===== config.mk =====
export PLATFORM = ihp-sg13g2
export DESIGN_NAME = pattern_session_ctrl
export DESIGN_NICKNAME = d
export VERILOG_FILES = /design/src/rtl/pattern_session_ctrl.sv
export SDC_FILE = /design/constraint.sdc
export NUM_CORES = 1
export LEC_CHECK = 0
export ABC_CLOCK_PERIOD_IN_PS = 4100
export BUFFER_PORTS_ARGS = -buffer_cell sg13g2_buf_2
export CORE_MARGIN = 24
export CORE_UTILIZATION = 60
export DETAILED_ROUTE_END_ITERATION = 10
export PLACE_DENSITY = 0.93
export SLEW_MARGIN = 20
export SYNTH_ARGS = -nofsm -noshare
export SYNTH_HDL_FRONTEND = slang
export SYNTH_SLANG_ARGS = --single-unit

===== constraint.sdc =====
create_clock -name clk -period 4.1 [get_ports clk]
set_clock_uncertainty 0.1 [all_clocks]
set_input_delay 0.615 -clock clk [delete_from_list [all_inputs] [get_ports clk]]
set_output_delay 0.615 -clock clk [all_outputs]
set_load 0.02 [all_outputs]

===== src/rtl/pattern_session_ctrl.sv =====
// Session controller for the UART 4-bit pattern-detection datapath: accepts a host
// command, clears and arms the datapath, counts status pulses and reports termination.
module pattern_session_ctrl #(
    parameter int unsigned CNT_W          = 8,
    parameter int unsigned ERR_LIMIT      = 2,
    parameter int unsigned TIMEOUT_CYCLES = 4096,
    parameter int unsigned TO_W           = 16
) (
    input  logic             clk,
    input  logic             rst_n,
    input  logic             cmd_valid,
    output logic             cmd_ready,
    input  logic [3:0]       cmd_pattern,
    input  logic [CNT_W-1:0] cmd_target,
    input  logic [CNT_W-1:0] cmd_frames,
    input  logic             cmd_abort,
    input  logic             bit_strobe,
    input  logic             match_pulse,
    input  logic             frame_done,
    input  logic             framing_error,
    output logic [3:0]       dp_pattern,
    output logic             dp_clear,
    output logic             dp_enable,
    output logic             busy,
    output logic             done,
    output logic [1:0]       status,
    output logic [CNT_W-1:0] match_count,
    output logic [CNT_W-1:0] frame_count,
    output logic [CNT_W-1:0] err_count
);

    typedef enum logic [1:0] {S_IDLE, S_CLEAR, S_ARMED, S_REPORT} state_t;

    state_t           r_state, w_state_nxt;
    logic [1:0]       r_status, w_status_nxt;
    logic [3:0]       r_pattern;
    logic [CNT_W-1:0] r_target, r_budget, r_match, r_frame, r_err;
    logic [TO_W-1:0]  r_to;
    logic             r_cmd_ready, r_dp_clear, r_dp_enable, r_busy, r_done;

    logic [CNT_W-1:0] w_match_nxt, w_frame_nxt, w_err_nxt;
    logic [TO_W-1:0]  w_to_nxt;
    logic             w_accept, w_hit_target, w_hit_err, w_hit_budget, w_hit_to;

    function automatic logic [CNT_W-1:0] sat_inc(input logic [CNT_W-1:0] v, input logic en);
        return (en && (v != '1)) ? v + CNT_W'(1) : v;
    endfunction

    // Post-increment values; termination is judged on these, so coincident pulses count
    assign w_accept     = (r_state == S_IDLE) && cmd_valid;
    assign w_match_nxt  = sat_inc(r_match, match_pulse);
    assign w_frame_nxt  = sat_inc(r_frame, frame_done);
    assign w_err_nxt    = sat_inc(r_err, framing_error);
    assign w_to_nxt     = bit_strobe ? '0 : ((r_to == '1) ? r_to : r_to + TO_W'(1));
    assign w_hit_target = (r_target != '0) && (w_match_nxt >= r_target);
    assign w_hit_err    = (ERR_LIMIT != 0) && (w_err_nxt >= CNT_W'(ERR_LIMIT));
    assign w_hit_budget = (r_budget != '0) && (w_frame_nxt >= r_budget);
    assign w_hit_to     = (TIMEOUT_CYCLES != 0) && (w_to_nxt == TO_W'(TIMEOUT_CYCLES));

    always_ff @(posedge clk or negedge rst_n) begin
        if (!rst_n) begin
            r_state  <= S_IDLE;
            r_status <= 2'b00;
        end else begin
            r_state  <= w_state_nxt;
            r_status <= w_status_nxt;
        end
    end

    always_comb begin
        w_state_nxt  = r_state;
        w_status_nxt = r_status;
        case (r_state)
            S_IDLE: begin
                if (cmd_valid) begin
                    w_state_nxt  = S_CLEAR;
                    w_status_nxt = 2'b00;
                end
            end
            S_CLEAR: begin
                if (cmd_abort) begin
                    w_state_nxt  = S_REPORT;
                    w_status_nxt = 2'b10;
                end else begin
                    w_state_nxt = S_ARMED;
                end
            end
            S_ARMED: begin
                if (w_hit_target) begin
                    w_state_nxt  = S_REPORT;
                    w_status_nxt = 2'b00;
                end else if (cmd_abort || w_hit_err) begin
                    w_state_nxt  = S_REPORT;
                    w_status_nxt = 2'b10;
                end else if (w_hit_budget) begin
                    w_state_nxt  = S_REPORT;
                    w_status_nxt = 2'b01;
                end else if (w_hit_to) begin
                    w_state_nxt  = S_REPORT;
                    w_status_nxt = 2'b11;
                end
            end
            S_REPORT: w_state_nxt = S_IDLE;
            default:  w_state_nxt = S_IDLE;
        endcase
    end

    // Command latch and session counters
    always_ff @(posedge clk or negedge rst_n) begin
        if (!rst_n) begin
            r_pattern <= '0;
            r_target  <= '0;
            r_budget  <= '0;
            r_match   <= '0;
            r_frame   <= '0;
            r_err     <= '0;
            r_to      <= '0;
        end else if (w_accept) begin
            r_pattern <= cmd_pattern;
            r_target  <= cmd_target;
            r_budget  <= cmd_frames;
            r_match   <= '0;
            r_frame   <= '0;
            r_err     <= '0;
            r_to      <= '0;
        end else if (r_state == S_ARMED) begin
            r_match <= w_match_nxt;
            r_frame <= w_frame_nxt;
            r_err   <= w_err_nxt;
            r_to    <= w_to_nxt;
        end
    end

    // Handshake and datapath controls registered from the next state
    always_ff @(posedge clk or negedge rst_n) begin
        if (!rst_n) begin
            r_cmd_ready <= 1'b1;
            r_dp_clear  <= 1'b0;
            r_dp_enable <= 1'b0;
            r_busy      <= 1'b0;
            r_done      <= 1'b0;
        end else begin
            r_cmd_ready <= (w_state_nxt == S_IDLE);
            r_dp_clear  <= (w_state_nxt == S_CLEAR);
            r_dp_enable <= (w_state_nxt == S_ARMED);
            r_busy      <= (w_state_nxt != S_IDLE);
            r_done      <= (w_state_nxt == S_REPORT);
        end
    end

    assign cmd_ready   = r_cmd_ready;
    assign dp_pattern  = r_pattern;
    assign dp_clear    = r_dp_clear;
    assign dp_enable   = r_dp_enable;
    assign busy        = r_busy;
    assign done        = r_done;
    assign status      = r_status;
    assign match_count = r_match;
    assign frame_count = r_frame;
    assign err_count   = r_err;

endmodule


### Yosys cells after proc, flatten, opt, wreduce, memory -nomap -nowiden

Cells that the tools add are included.

| storage, ports and cells | value |
|---|---|
| flip-flop bits (word level) | 69 |

| operators by class | value |
|---|---|
| $add $sub $neg | 4 |
| equal/unequal tests | 14 |
| reductions and logical operators | 15 |
| order comparisons | 3 |
| mux-type cells | 27 |

Operators by type and width:

| cell | number |
|---|---|
| two-way mux 8 bit | 9 |
| two-way mux 16 bit | 4 |
| adder 8 x 1 -> 8 bit (second input constant) | 3 |
| inequality test 8 bit (second input constant) | 3 |
| two-way mux 2 bit | 11 |
| adder 16 x 1 -> 16 bit (second input constant) | 1 |
| equality test 16 x 13 -> 1 bit (second input constant) | 1 |
| equality test 16 bit (second input constant) | 1 |
| greater-or-equal comparator 8 bit | 2 |
| nonzero test 8 bit | 2 |
| equality test 2 bit (second input constant) | 4 |
| greater-or-equal comparator 8 x 2 -> 1 bit (second input constant) | 1 |
| case mux 2 bit (4 select lines) | 1 |
| logical AND 1 bit | 6 |
| case mux 2 bit (3 select lines) | 1 |
| inequality test 5 bit (second input constant) | 1 |
| equality test 2 x 1 -> 1 bit (second input constant) | 2 |
| logical NOT 2 bit | 2 |
| inequality test 2 bit (second input constant) | 2 |
| AND reduction 4 bit | 1 |
| nonzero test 2 bit | 2 |
| nonzero test 3 bit | 1 |
| logical OR 1 bit | 1 |
| two-way mux 1 bit | 1 |

### Longest topological paths before layout

Gate-level depths: netlist of the first run.

| logic depth | value |
|---|---|
| word-level depth | 10 |
| mapped depth | 12 |
| mapped depth without buffers | 8 |

### Worst setup path after synthesis of the first run

Ideal clock, no wire load.

| path | value |
|---|---|
| path kind | input to register |
| start point | input match_pulse |
| end point | register r_status[1], in the netlist status[1] |
| slack | 1,940 ps |
| buffers on the path | 3 |
| cell stages on the path | 11 |
| data arrival time | 1,927 ps |
| cells stage by stage | and4_1 -> buf_8 -> and3_1 -> buf_8 -> nand3_1 -> buf_4 -> a21o_1 -> and4_1 -> a221oi_1 -> and4_1 -> a221oi_1 |

| between the ends | value |
|---|---|
| word-level cells in the longest chain between the ends | 6 |

RTL lines:

| item | RTL line | text |
|---|---|---|
| start: declaration | 18 | `input logic match_pulse,` |
| logical AND 1 bit (*) | 46 | `return (en && (v != '1)) ? v + CNT_W'(1) : v;` |
| two-way mux 8 bit (*) | 46 |  |
| greater-or-equal comparator 8 bit (*) | 55 | `assign w_hit_target = (r_target != '0) && (w_match_nxt >= r_target);` |
| logical AND 1 bit (*) | 55 |  |
| inequality test 5 bit (no line) or two-way mux 2 bit (tied branches) | - |  |
| AND reduction 4 bit (no line) or case mux 2 bit (3 select lines) (tied branches) | - |  |
| end signal: assignment | 66 | `r_status <= w_status_nxt;` |
| end: declaration | 35 | `logic [1:0] r_status, w_status_nxt;` |

Mark *: on every way between the ends. The rest lies on a longest branch, timed or not.
A chain may end at the register's enable or synchronous reset.

### Worst setup path after layout of the first run

Same ends and word-level chain as after synthesis.

==> results of run 1 <==
==> layout make-up <==
| class | count | area (µm²) |
|---|---|---|
| Fill cell | 535 | 3413 |
| Multi-Input combinational cell | 341 | 3389 |
| Sequential cell | 69 | 3380 |
| Timing Repair Buffer | 96 | 809.2 |
| Clock buffer | 17 | 391.9 |
| Inverter | 35 | 190.5 |
| Clock inverter | 11 | 59.88 |
==> sequential cells by signal (all words and copies together) (netlist names) <==
signal,cells
busy,1
cmd_ready,1
done,1
dp_clear,1
dp_enable,1
dp_pattern,4
err_count,8
frame_count,8
match_count,8
r_budget,8
r_state,2
r_target,8
r_to,16
status,2
==> synthesized netlist by cell type (8+ instances only) <==
master	instances
dfrbpq_1	69
o21ai_1	57
a21oi_1	49
nor2_1	36
inv_1	35
nand2_1	34
buf_1	28
nand3_1	18
a21o_1	16
nand2b_1	15
nor3_1	14
a221oi_1	13
and4_1	13
mux2_1	13
nor2b_1	13
a22oi_1	9
nor4_1	9
and3_1	8
==> per-stage QoR <==
stage / worst slack (ns) / cells / area, µm² / power (mW)
final: 1.880 / 569 / 8221 / 2.458
after global routing: 1.799 / 569 / 8221 / 2.595
after CTS: 1.918 / 569 / 8221 / 2.464
after detailed placement: 1.595 / 541 / 7769 / 1.971
after global placement: 1.707 / 541 / 7769 / 1.933
after floorplan: 1.940 / 482 / 7310 / 1.748
==> worst min-delay path: cells and delay by family (launching register included) <==
family,cells,cell delay [ns]
AOI/OAI and AO/OA,2,0.08
DFF,1,0.18
==> logic make-up (layout without fill, tap and decap cells) <==
| kind of cell | count (synthesis) | after routing |
|---|---|---|
| flip-flops | 69 | 69 |
| buffers and inverters | 72 | 159 |
| AND/OR/NAND/NOR | 182 | 182 |
| AO/OA/AOI/OAI | 144 | 144 |
| XOR/XNOR | 2 | 2 |
| multiplexers | 13 | 13 |
==> per-layer routing <==
metal	routed length (µm)	vias up	part of all wire
Metal1	-	1918	-
Metal5	55	-	0.0037
Metal3	6611	179	0.45
Metal2	7290	1751	0.50
Metal4	755	7	0.051
==> how the worst min path moves through the flow <==
stage | start | slack, ns | end | cells after the start
floorplan | r_to[6] | 0.17 | r_to[6] | 2
global placement | r_to[7] | 0.18 | r_to[7] | 2
detailed placement | r_to[6] | 0.19 | r_to[6] | 2
CTS | r_to[6] | 0.20 | r_to[6] | 2
global route | r_to[7] | 0.21 | r_to[7] | 2
finish | r_to[6] | 0.20 | r_to[6] | 2
==> power by group <==
| group | total [mW] | internal (mW) | switching, mW |
|---|---|---|---|
| Sequential | 1.30 | 1.17 | 0.129 |
| Combinational | 0.670 | 0.275 | 0.395 |
| Clock | 0.488 | 0.302 | 0.186 |
==> results_dict.tcl, run 1 <==
set metrics [dict create \
    synthMuxAreaShare 0.03227 \
    r2r_slack_ns 1.95 \
    hold_path.class "reg -> reg" \
    violations "max-fanout violations" \
    layout_commonest_cell "dfrbpq_1" \
    critical_path.max_fanout 8 \
    synth-simple-area-share 0.2289 \
    path_depth 9 \
    criticalPathCategory "in -> reg" \
    well_tap_count 0 \
    fin_crit_ns 2.220 \
    end_kind "flip-flop" \
    place.gp.congestion 0.5384 \
    cts_tree "built" \
    worst_slew_pin_slew_ns 0.4108 \
    yosys_warnings 1 \
    arrival_ns 2.32 \
    synth_cell_types 29 \
    clock.fmax_ghz 0.4505 \
    slew_headroom 0.8362 \
    avgRoutedWirePerCell_um 25.86 \
    final_core_util 0.7066 \
    synth_xor_xnor_area_share 0.003971 \
    status "complete, but fails checks" \
    die-area_um2 25080 \
    grt_pass1_vias 3832 \
    grt_first_pass_wirelength_um 24030 \
    n_antenna_cell 0 \
    crit_slowest_cell "nand3_1" \
    rsz0062_at_grt "no" \
    finalHoldViolCount 0 \
    port_buffers 62 \
    die_w_um 158.4 \
    synthCells 482 \
    grtUsageTotal 0.08344 \
    numCtsBuffers 17 \
    cp-start-kind "primary input" \
    crit_buf_inv 1 \
    synth-seq-area-share 0.4624 \
    drv_fanout 1 \
    power.leakage_nw 263.0 \
    grt_overflow_total 0 \
    ctsHoldBuffers 0 \
    dp_hpwl_um 11410 \
    grtUsagemetal4 0.002223 \
    powerDensity_nw_per_um2 299.0 \
    fin_hold_ws_ns 0.1994 \
    cts_max_level 4 \
    pin_count 63 \
    setup_viol 0 \
    crit_end "status[1]" \
    synth_compound_area_frac 0.1985 \
    viasPerCell 6.775 \
    drv_cap 0 \
    grt_antenna_before_repair 0 \
    cts_sinks 69 \
    core_um2 11630 \
    synth_comb_area_leader "simple AND/OR/NAND/NOR gates" \
    synth_ff_type "dfrbpq_1" \
    synth_seq_cells 69 \
    worstRegToRegCells 8 \
    cts_root_buffer "buf_4" \
    grt_use_metal3 0.1261 \
    cts_resized 0 \
    avgSynthCellArea_um2 15.17 \
    yosys.area.top_type "dfrbpq_1" \
    drv_slew 0 \
    clk_latency_ns 0.33 \
    critPathMaxStageDelay_ns 0.28 \
    synthTopCellsByArea "dfrbpq_1 (46%), o21ai_1 (7.1%), a21oi_1 (6.1%)" \
    most-common-layout-cells "dfrbpq_1 (69), buf_2 (62), o21ai_1 (57), a21oi_1 (49), inv_1 (46)" \
    clock_path_buffers 2 \
    required_ns 4.20 \
    final_nets 588 \
    cts_setup_buffers 0 \
    crit_chain "buf_2 -> and4_1 -> and3_1 -> nand3_1 -> a21o_1 -> and4_1 -> a221oi_1 -> and4_1 -> a221oi_1" \
    fin_crit_sh 0.5415 \
    r2r-start "match_count[2]" \
    mappedNetlistArea_um2 7310 \
    wirelength_um 14710 \
    dr.first_iter.drc_count 342 \
    area_growth_syn_to_layout_pct 12.46 \
    grt.metal2_usage 0.2160 \
    grt_busiest_layer "Metal2" \
    dieHeight_um 158.4 \
    critPathLaunch "match_pulse" \
    grt_max_degree 17 \
    cpMostUsedCell "and4_1" \
    drc 0 \
    ir_drop_uv 5252 \
    via_count 3855 \
    synth_top_area_share 0.4624 \
    crit_family "simple AND/OR/NAND/NOR gates" \
    start_util 0.6284 \
    drive_above_1_share 0.1406 \
    drt_pre_antenna_iters 4 \
    worstReg2RegEnd "status[1]" \
    synth_fp_nets 510 \
    path_clk_slew_ns 0.03 \
    finalSetupTns_ns 0 \
    fp-row-count 28 \
    antenna_left 0 \
]
Power figures use the tool's default switching activity.
==> run 2, diff against run 1 <==
--- a/config.mk
+++ b/config.mk
@@ -5,12 +5,12 @@
 export SDC_FILE = /design/constraint.sdc
 export NUM_CORES = 1
 export LEC_CHECK = 0
-export ABC_CLOCK_PERIOD_IN_PS = 4100
+export ABC_CLOCK_PERIOD_IN_PS = 2200
 export BUFFER_PORTS_ARGS = -buffer_cell sg13g2_buf_2
 export CORE_MARGIN = 24
-export CORE_UTILIZATION = 60
+export CORE_UTILIZATION = 58
 export DETAILED_ROUTE_END_ITERATION = 10
-export PLACE_DENSITY = 0.93
+export PLACE_DENSITY = 0.9
 export SLEW_MARGIN = 20
 export SYNTH_ARGS = -nofsm -noshare
 export SYNTH_HDL_FRONTEND = slang
==> constraint.sdc (replaced) <==
create_clock -name clk -period 2.2 [get_ports clk]
set_clock_uncertainty 0.1 [all_clocks]
set_input_delay 0.33 -clock clk [delete_from_list [all_inputs] [get_ports clk]]
set_output_delay 0.33 -clock clk [all_outputs]
set_load 0.02 [all_outputs]
==> run 2 against run 1 <==
Against the previous run: critical endpoint unchanged; die area increased by 2.4%; worst hold slack worse by 0.14 ns; the run still ends with max-fanout violations unresolved; clock power is 86% higher; power grew 87%; setup slack worse by 1.7 ns.
==> results_dict.tcl, run 2 (synthesis results as in run 1) <==
set metrics [dict create \
    status "complete, but fails checks" \
    violations "max-fanout violations" \
    clock.fmax_ghz 0.4947 \
    area_growth_syn_to_layout_pct 13.28 \
    dr.first_iter.drc_count 294 \
    slew_headroom 0.8817 \
    drv_slew 0 \
    port_buffers 62 \
    path_clk_slew_ns 0.03 \
    crit_slowest_cell "and4_1" \
    grt_pass1_vias 3663 \
    arrival_ns 2.11 \
    grt.metal2_usage 0.2012 \
    start_util 0.5963 \
    grtUsagemetal4 0.0003496 \
    n_antenna_cell 0 \
    fp-row-count 29 \
    layout_commonest_cell "dfrbpq_1" \
    finalHoldViolCount 0 \
    fin_cells 577 \
    grt_overflow_total 0 \
    wl_metal4_um 697 \
    wirelength_um 14450 \
    cts_sinks 69 \
    ir_drop_uv 9096 \
    dp.cells 546 \
    critPathMaxStageDelay_ns 0.29 \
    cts_root_buffer "buf_4" \
    drive_above_1_share 0.1404 \
    grt_antenna_before_repair 0 \
    wl_metal3_um 6335 \
    rsz0062_at_grt "no" \
    wl_metal2_um 7382 \
    cp-start-kind "flip-flop" \
    powerDensity_nw_per_um2 553.8 \
    drt_pre_antenna_iters 5 \
    grt_use_metal3 0.1160 \
    end_kind "flip-flop" \
    critical_path.max_fanout 7 \
    die-area_um2 25680 \
    clock_path_buffers 2 \
    fin_crit_ns 2.021 \
    drv_cap 0 \
    crit_chain "and4_1 -> and3_1 -> nand3_1 -> buf_1 -> a21o_1 -> a221oi_1 -> a221oi_1 -> and4_1 -> a221oi_1" \
    avgRoutedWirePerCell_um 25.04 \
    fillCellCount 571 \
    core_um2 12260 \
    fin_hold_ws_ns 0.05831 \
    largest_reg_flops 16 \
    multi_input_area_um2 3389 \
    setup_viol 0 \
    worst_slew_pin_slew_ns 0.2967 \
    numCtsBuffers 17 \
    well_tap_count 0 \
    pin_count 63 \
    criticalPathCategory "reg -> reg" \
    power.leakage_nw 299.9 \
    seqCellArea_um2 3380 \
    cpMostUsedCell "a221oi_1" \
    die_w_um 160.3 \
    r2r_slack_ns 0.18 \
    largest-register "r_to" \
    hold_path.class "in -> reg" \
    dieHeight_um 160.3 \
    crit_family "simple AND/OR/NAND/NOR gates" \
    cts_max_level 4 \
    viasPerCell 6.612 \
    grt_busiest_layer "Metal2" \
    final_nets 596 \
    antenna_left 0 \
    grt_first_pass_wirelength_um 23160 \
    grt_max_degree 17 \
    drc 0 \
    crit_buf_inv 1 \
    cts_tree "built" \
    ctsHoldBuffers 0 \
    most-common-layout-cells "dfrbpq_1 (69), buf_2 (63), o21ai_1 (57), a21oi_1 (49), inv_1 (46)" \
    finalSetupTns_ns 0 \
    required_ns 2.29 \
    grtUsageTotal 0.07695 \
    dp_hpwl_um 11250 \
    fin_crit_sh 0.9188 \
    drv_fanout 1 \
    clk_latency_ns 0.33 \
    place.gp.congestion 0.5443 \
    via_count 3815 \
]
## run 2: cell types whose count changed in the layout (fill, tap and decap cells not counted)
cell,before,now
buf_2,62,63
buf_1,34,41
## run 2: layout make-up
type	count	share of cell area
repair buffers	104	0.1050
inverters	35	0.02301
clock buffers	17	0.04733
multi-input cells	341	0.4093
flip-flops and latches	69	0.4082
clock inverters	11	0.007231
## run 2: final timing paths
path                                      from     endpoint  depth (start not counted)
worst max register to register  match_count[2]    status[1]                          9
worst max-delay path            match_count[2]    status[1]                          9
worst min-delay path             cmd_frames[6]  r_budget[6]                          3
max in group asynchronous                rst_n  r_target[5]                          4
worst min register to register         r_to[6]      r_to[6]                          2
min in group asynchronous                rst_n     r_to[13]                          1
## run 2: per-layer routing
metal   vias to the layer above  part of all wire
Metal5                        -            0.0021
Metal3                      164              0.44
Metal2                     1709              0.51
Metal4                        4             0.048
Metal1                     1938                 -
## run 2: per-stage QoR
step	setup slack, ns	total power, mW	instance area (µm²)	util
6_report	0.1787	4.586	8281	0.6754
5_1_grt	0.05731	4.842	8281	0.6754
4_1_cts	0.1539	4.608	8259	0.6737
3_5_place_dp	0.1185	3.683	7807	0.6368
3_3_place_gp	0.2202	3.626	7807	0.6368
2_1_floorplan	0.2976	3.257	7310	-
## run 2: worst reg2reg max path: stages, from the launching register on
cell and delay, ns:
dfrbpq_1 0.26, and4_1 0.29, and3_1 0.22, nand3_1 0.14, buf_1 0.15, a21o_1 0.15, a221oi_1 0.16, a221oi_1 0.12
and4_1 0.16, a221oi_1 0.13
## run 2: timing repair
| action | in CTS | in global routing |
|---|---|---|
| setup buffers | 0 | 3 |
| gates resized for setup | 0 | 0 |
| endpoints found under the setup margin | 0 | 1 |
## run 2: power by group
group / switching, mW / internal [mW]
logic: 0.744 / 0.518
clock network: 0.345 / 0.562
registers: 0.236 / 2.18
==> run 3, diff against run 2 <==
--- a/config.mk
+++ b/config.mk
@@ -7,6 +7,7 @@
 export LEC_CHECK = 0
 export ABC_CLOCK_PERIOD_IN_PS = 2200
 export BUFFER_PORTS_ARGS = -buffer_cell sg13g2_buf_2
+export CORE_ASPECT_RATIO = 1.2
 export CORE_MARGIN = 24
 export CORE_UTILIZATION = 58
 export DETAILED_ROUTE_END_ITERATION = 10
==> run 3 against run 2 <==
Against the previous run: the flow still finishes with violations (max-fanout violations); critical path depth increased by 1; register-to-register slack better by 0.03 ns; non-clock buffer count stayed put; wire length grew 1.2%; first-iteration DRC count grew 27%; die area up 0.18%; critical path type unchanged; largest cell class unchanged.
==> results_dict.tcl, run 3 (synthesis results as in run 1) <==
set metrics [dict create \
    n_antenna_cell 0 \
    worstRegToRegCells 10 \
    setup_viol 0 \
    worstHoldStart "cmd_target[3]" \
    final_nets 596 \
    numCtsBuffers 17 \
    start_util 0.6102 \
    drc 0 \
    arrival_ns 2.08 \
    via_count 3915 \
    min_path_cells 3 \
    dr.first_iter.drc_count 373 \
    drv_fanout 1 \
    wl_metal3_um 6170 \
    cts_root_buffer "buf_4" \
    crit_slowest_cell "and4_1" \
    crit_buf_inv 2 \
    pin_count 63 \
    wl_metal2_um 7715 \
    slew_headroom 0.8686 \
    well_tap_count 0 \
    viasPerCell 6.785 \
    powerDensity_nw_per_um2 554.2 \
    violations "max-fanout violations" \
    grt_max_degree 17 \
    finalSetupTns_ns 0 \
    antenna_left 0 \
    rsz0062_at_grt "no" \
    fin_crit_sh 0.9031 \
    drt_pre_antenna_iters 5 \
    critical_path.max_fanout 7 \
    core_um2 11980 \
    clk_latency_ns 0.33 \
    finalHoldViolCount 0 \
    grt_first_pass_wirelength_um 23460 \
    crit_chain "and4_1 -> and3_1 -> nand3_1 -> buf_1 -> a21o_1 -> a221oi_1 -> a221oi_1 -> buf_2 -> and4_1 -> a221oi_1" \
    ir_drop_uv 13940 \
    critPathLaunch "match_count[2]" \
    crit_family "simple AND/OR/NAND/NOR gates" \
    fin_hold_ws_ns 0.06184 \
    power.leakage_nw 281.0 \
    area_growth_syn_to_layout_pct 13.30 \
    clock.fmax_ghz 0.5033 \
    seqCellArea_um2 3380 \
    dp_hpwl_um 11420 \
    drive_above_1_share 0.1421 \
    cts_sinks 69 \
    port_buffers 62 \
    cts_tree "built" \
    cpMostUsedCell "a221oi_1" \
    cts_setup_buffers 0 \
    end_kind "flip-flop" \
    drv_cap 0 \
    largest-register "r_to" \
    ctsHoldBuffers 0 \
    fillCellCount 559 \
    worst_slew_pin_slew_ns 0.3294 \
    wl_metal4_um 714 \
    grt_antenna_before_repair 0 \
    status "complete, but fails checks" \
    drv_slew 0 \
    r2r-start "match_count[2]" \
    place.gp.congestion 0.4953 \
    clock_path_buffers 2 \
    hold_path.class "in -> reg" \
    cts_resized 0 \
    wirelength_um 14620 \
    grt_overflow_total 0 \
    largest_reg_flops 16 \
    avgRoutedWirePerCell_um 25.34 \
    fin_crit_ns 1.987 \
    grt_pass1_vias 3605 \
    die_w_um 150.5 \
    die-area_um2 25730 \
    cp-start-kind "flip-flop" \
    worstReg2RegEnd "status[1]" \
    criticalPathCategory "reg -> reg" \
    critPathMaxStageDelay_ns 0.29 \
    layout_commonest_cell "dfrbpq_1" \
    multi_input_area_um2 3389 \
    fp-row-count 31 \
    cts_max_level 4 \
    most-common-layout-cells "dfrbpq_1 (69), buf_2 (64), o21ai_1 (57), a21oi_1 (49), inv_1 (46)" \
    path_clk_slew_ns 0.03 \
    grtUsageTotal 0.08082 \
    required_ns 2.29 \
    r2r_slack_ns 0.21 \
    dieHeight_um 171.0 \
    hold_end "r_target[3]" \
]
## run 3: power by group
| part | total, mW | internal (mW) | switching, mW |
|---|---|---|---|
| logic | 1.26 | 0.522 | 0.740 |
| clock network | 0.908 | 0.562 | 0.345 |
| registers | 2.42 | 2.18 | 0.240 |
## run 3: metrics by stage
step	total power, mW	util	instance area (µm²)	setup WS (ns)	instances
floorplan	3.257	-	7310	0.2976	482
global placement	3.627	0.6529	7822	0.2278	548
detailed placement	3.680	0.6529	7822	0.1460	548
CTS	4.600	0.6906	8274	0.1858	576
global route	4.840	0.6914	8283	0.09661	577
finish	4.590	0.6914	8283	0.2133	577
## run 3: final cells by class
cell class | count | area share
clock buffer | 17 | 0.04732
inverter | 35 | 0.02300
clock inverter | 11 | 0.007229
timing repair buffer | 104 | 0.1051
multi-input combinational | 341 | 0.4092
sequential | 69 | 0.4081
## run 3: metal layers
metal / vias up / global-route usage / part of all wire
Metal5: - / 0 / 0.0016
Metal4: 4 / 0 / 0.049
Metal3: 167 / 0.1153 / 0.42
Metal2: 1806 / 0.2193 / 0.53
Metal1: 1938 / - / -
## run 3: worst max path at each step
stage / endpoint / slack (ns) / cells past startpoint
finish: status[1] / 0.21 / 10
global route: status[1] / 0.1 / 10
CTS: status[1] / 0.19 / 9
detailed placement: status[1] / 0.15 / 10
global placement: status[1] / 0.23 / 10
floorplan: status[1] / 0.30 / 12
## run 3: worst min-delay path, delay by kind of cell
| kind | cells | cell delay, ns |
|---|---|---|
| buf+inv | 1 | 0.06 |
| simple gates | 1 | 0.03 |
| compound gates | 1 | 0.04 |
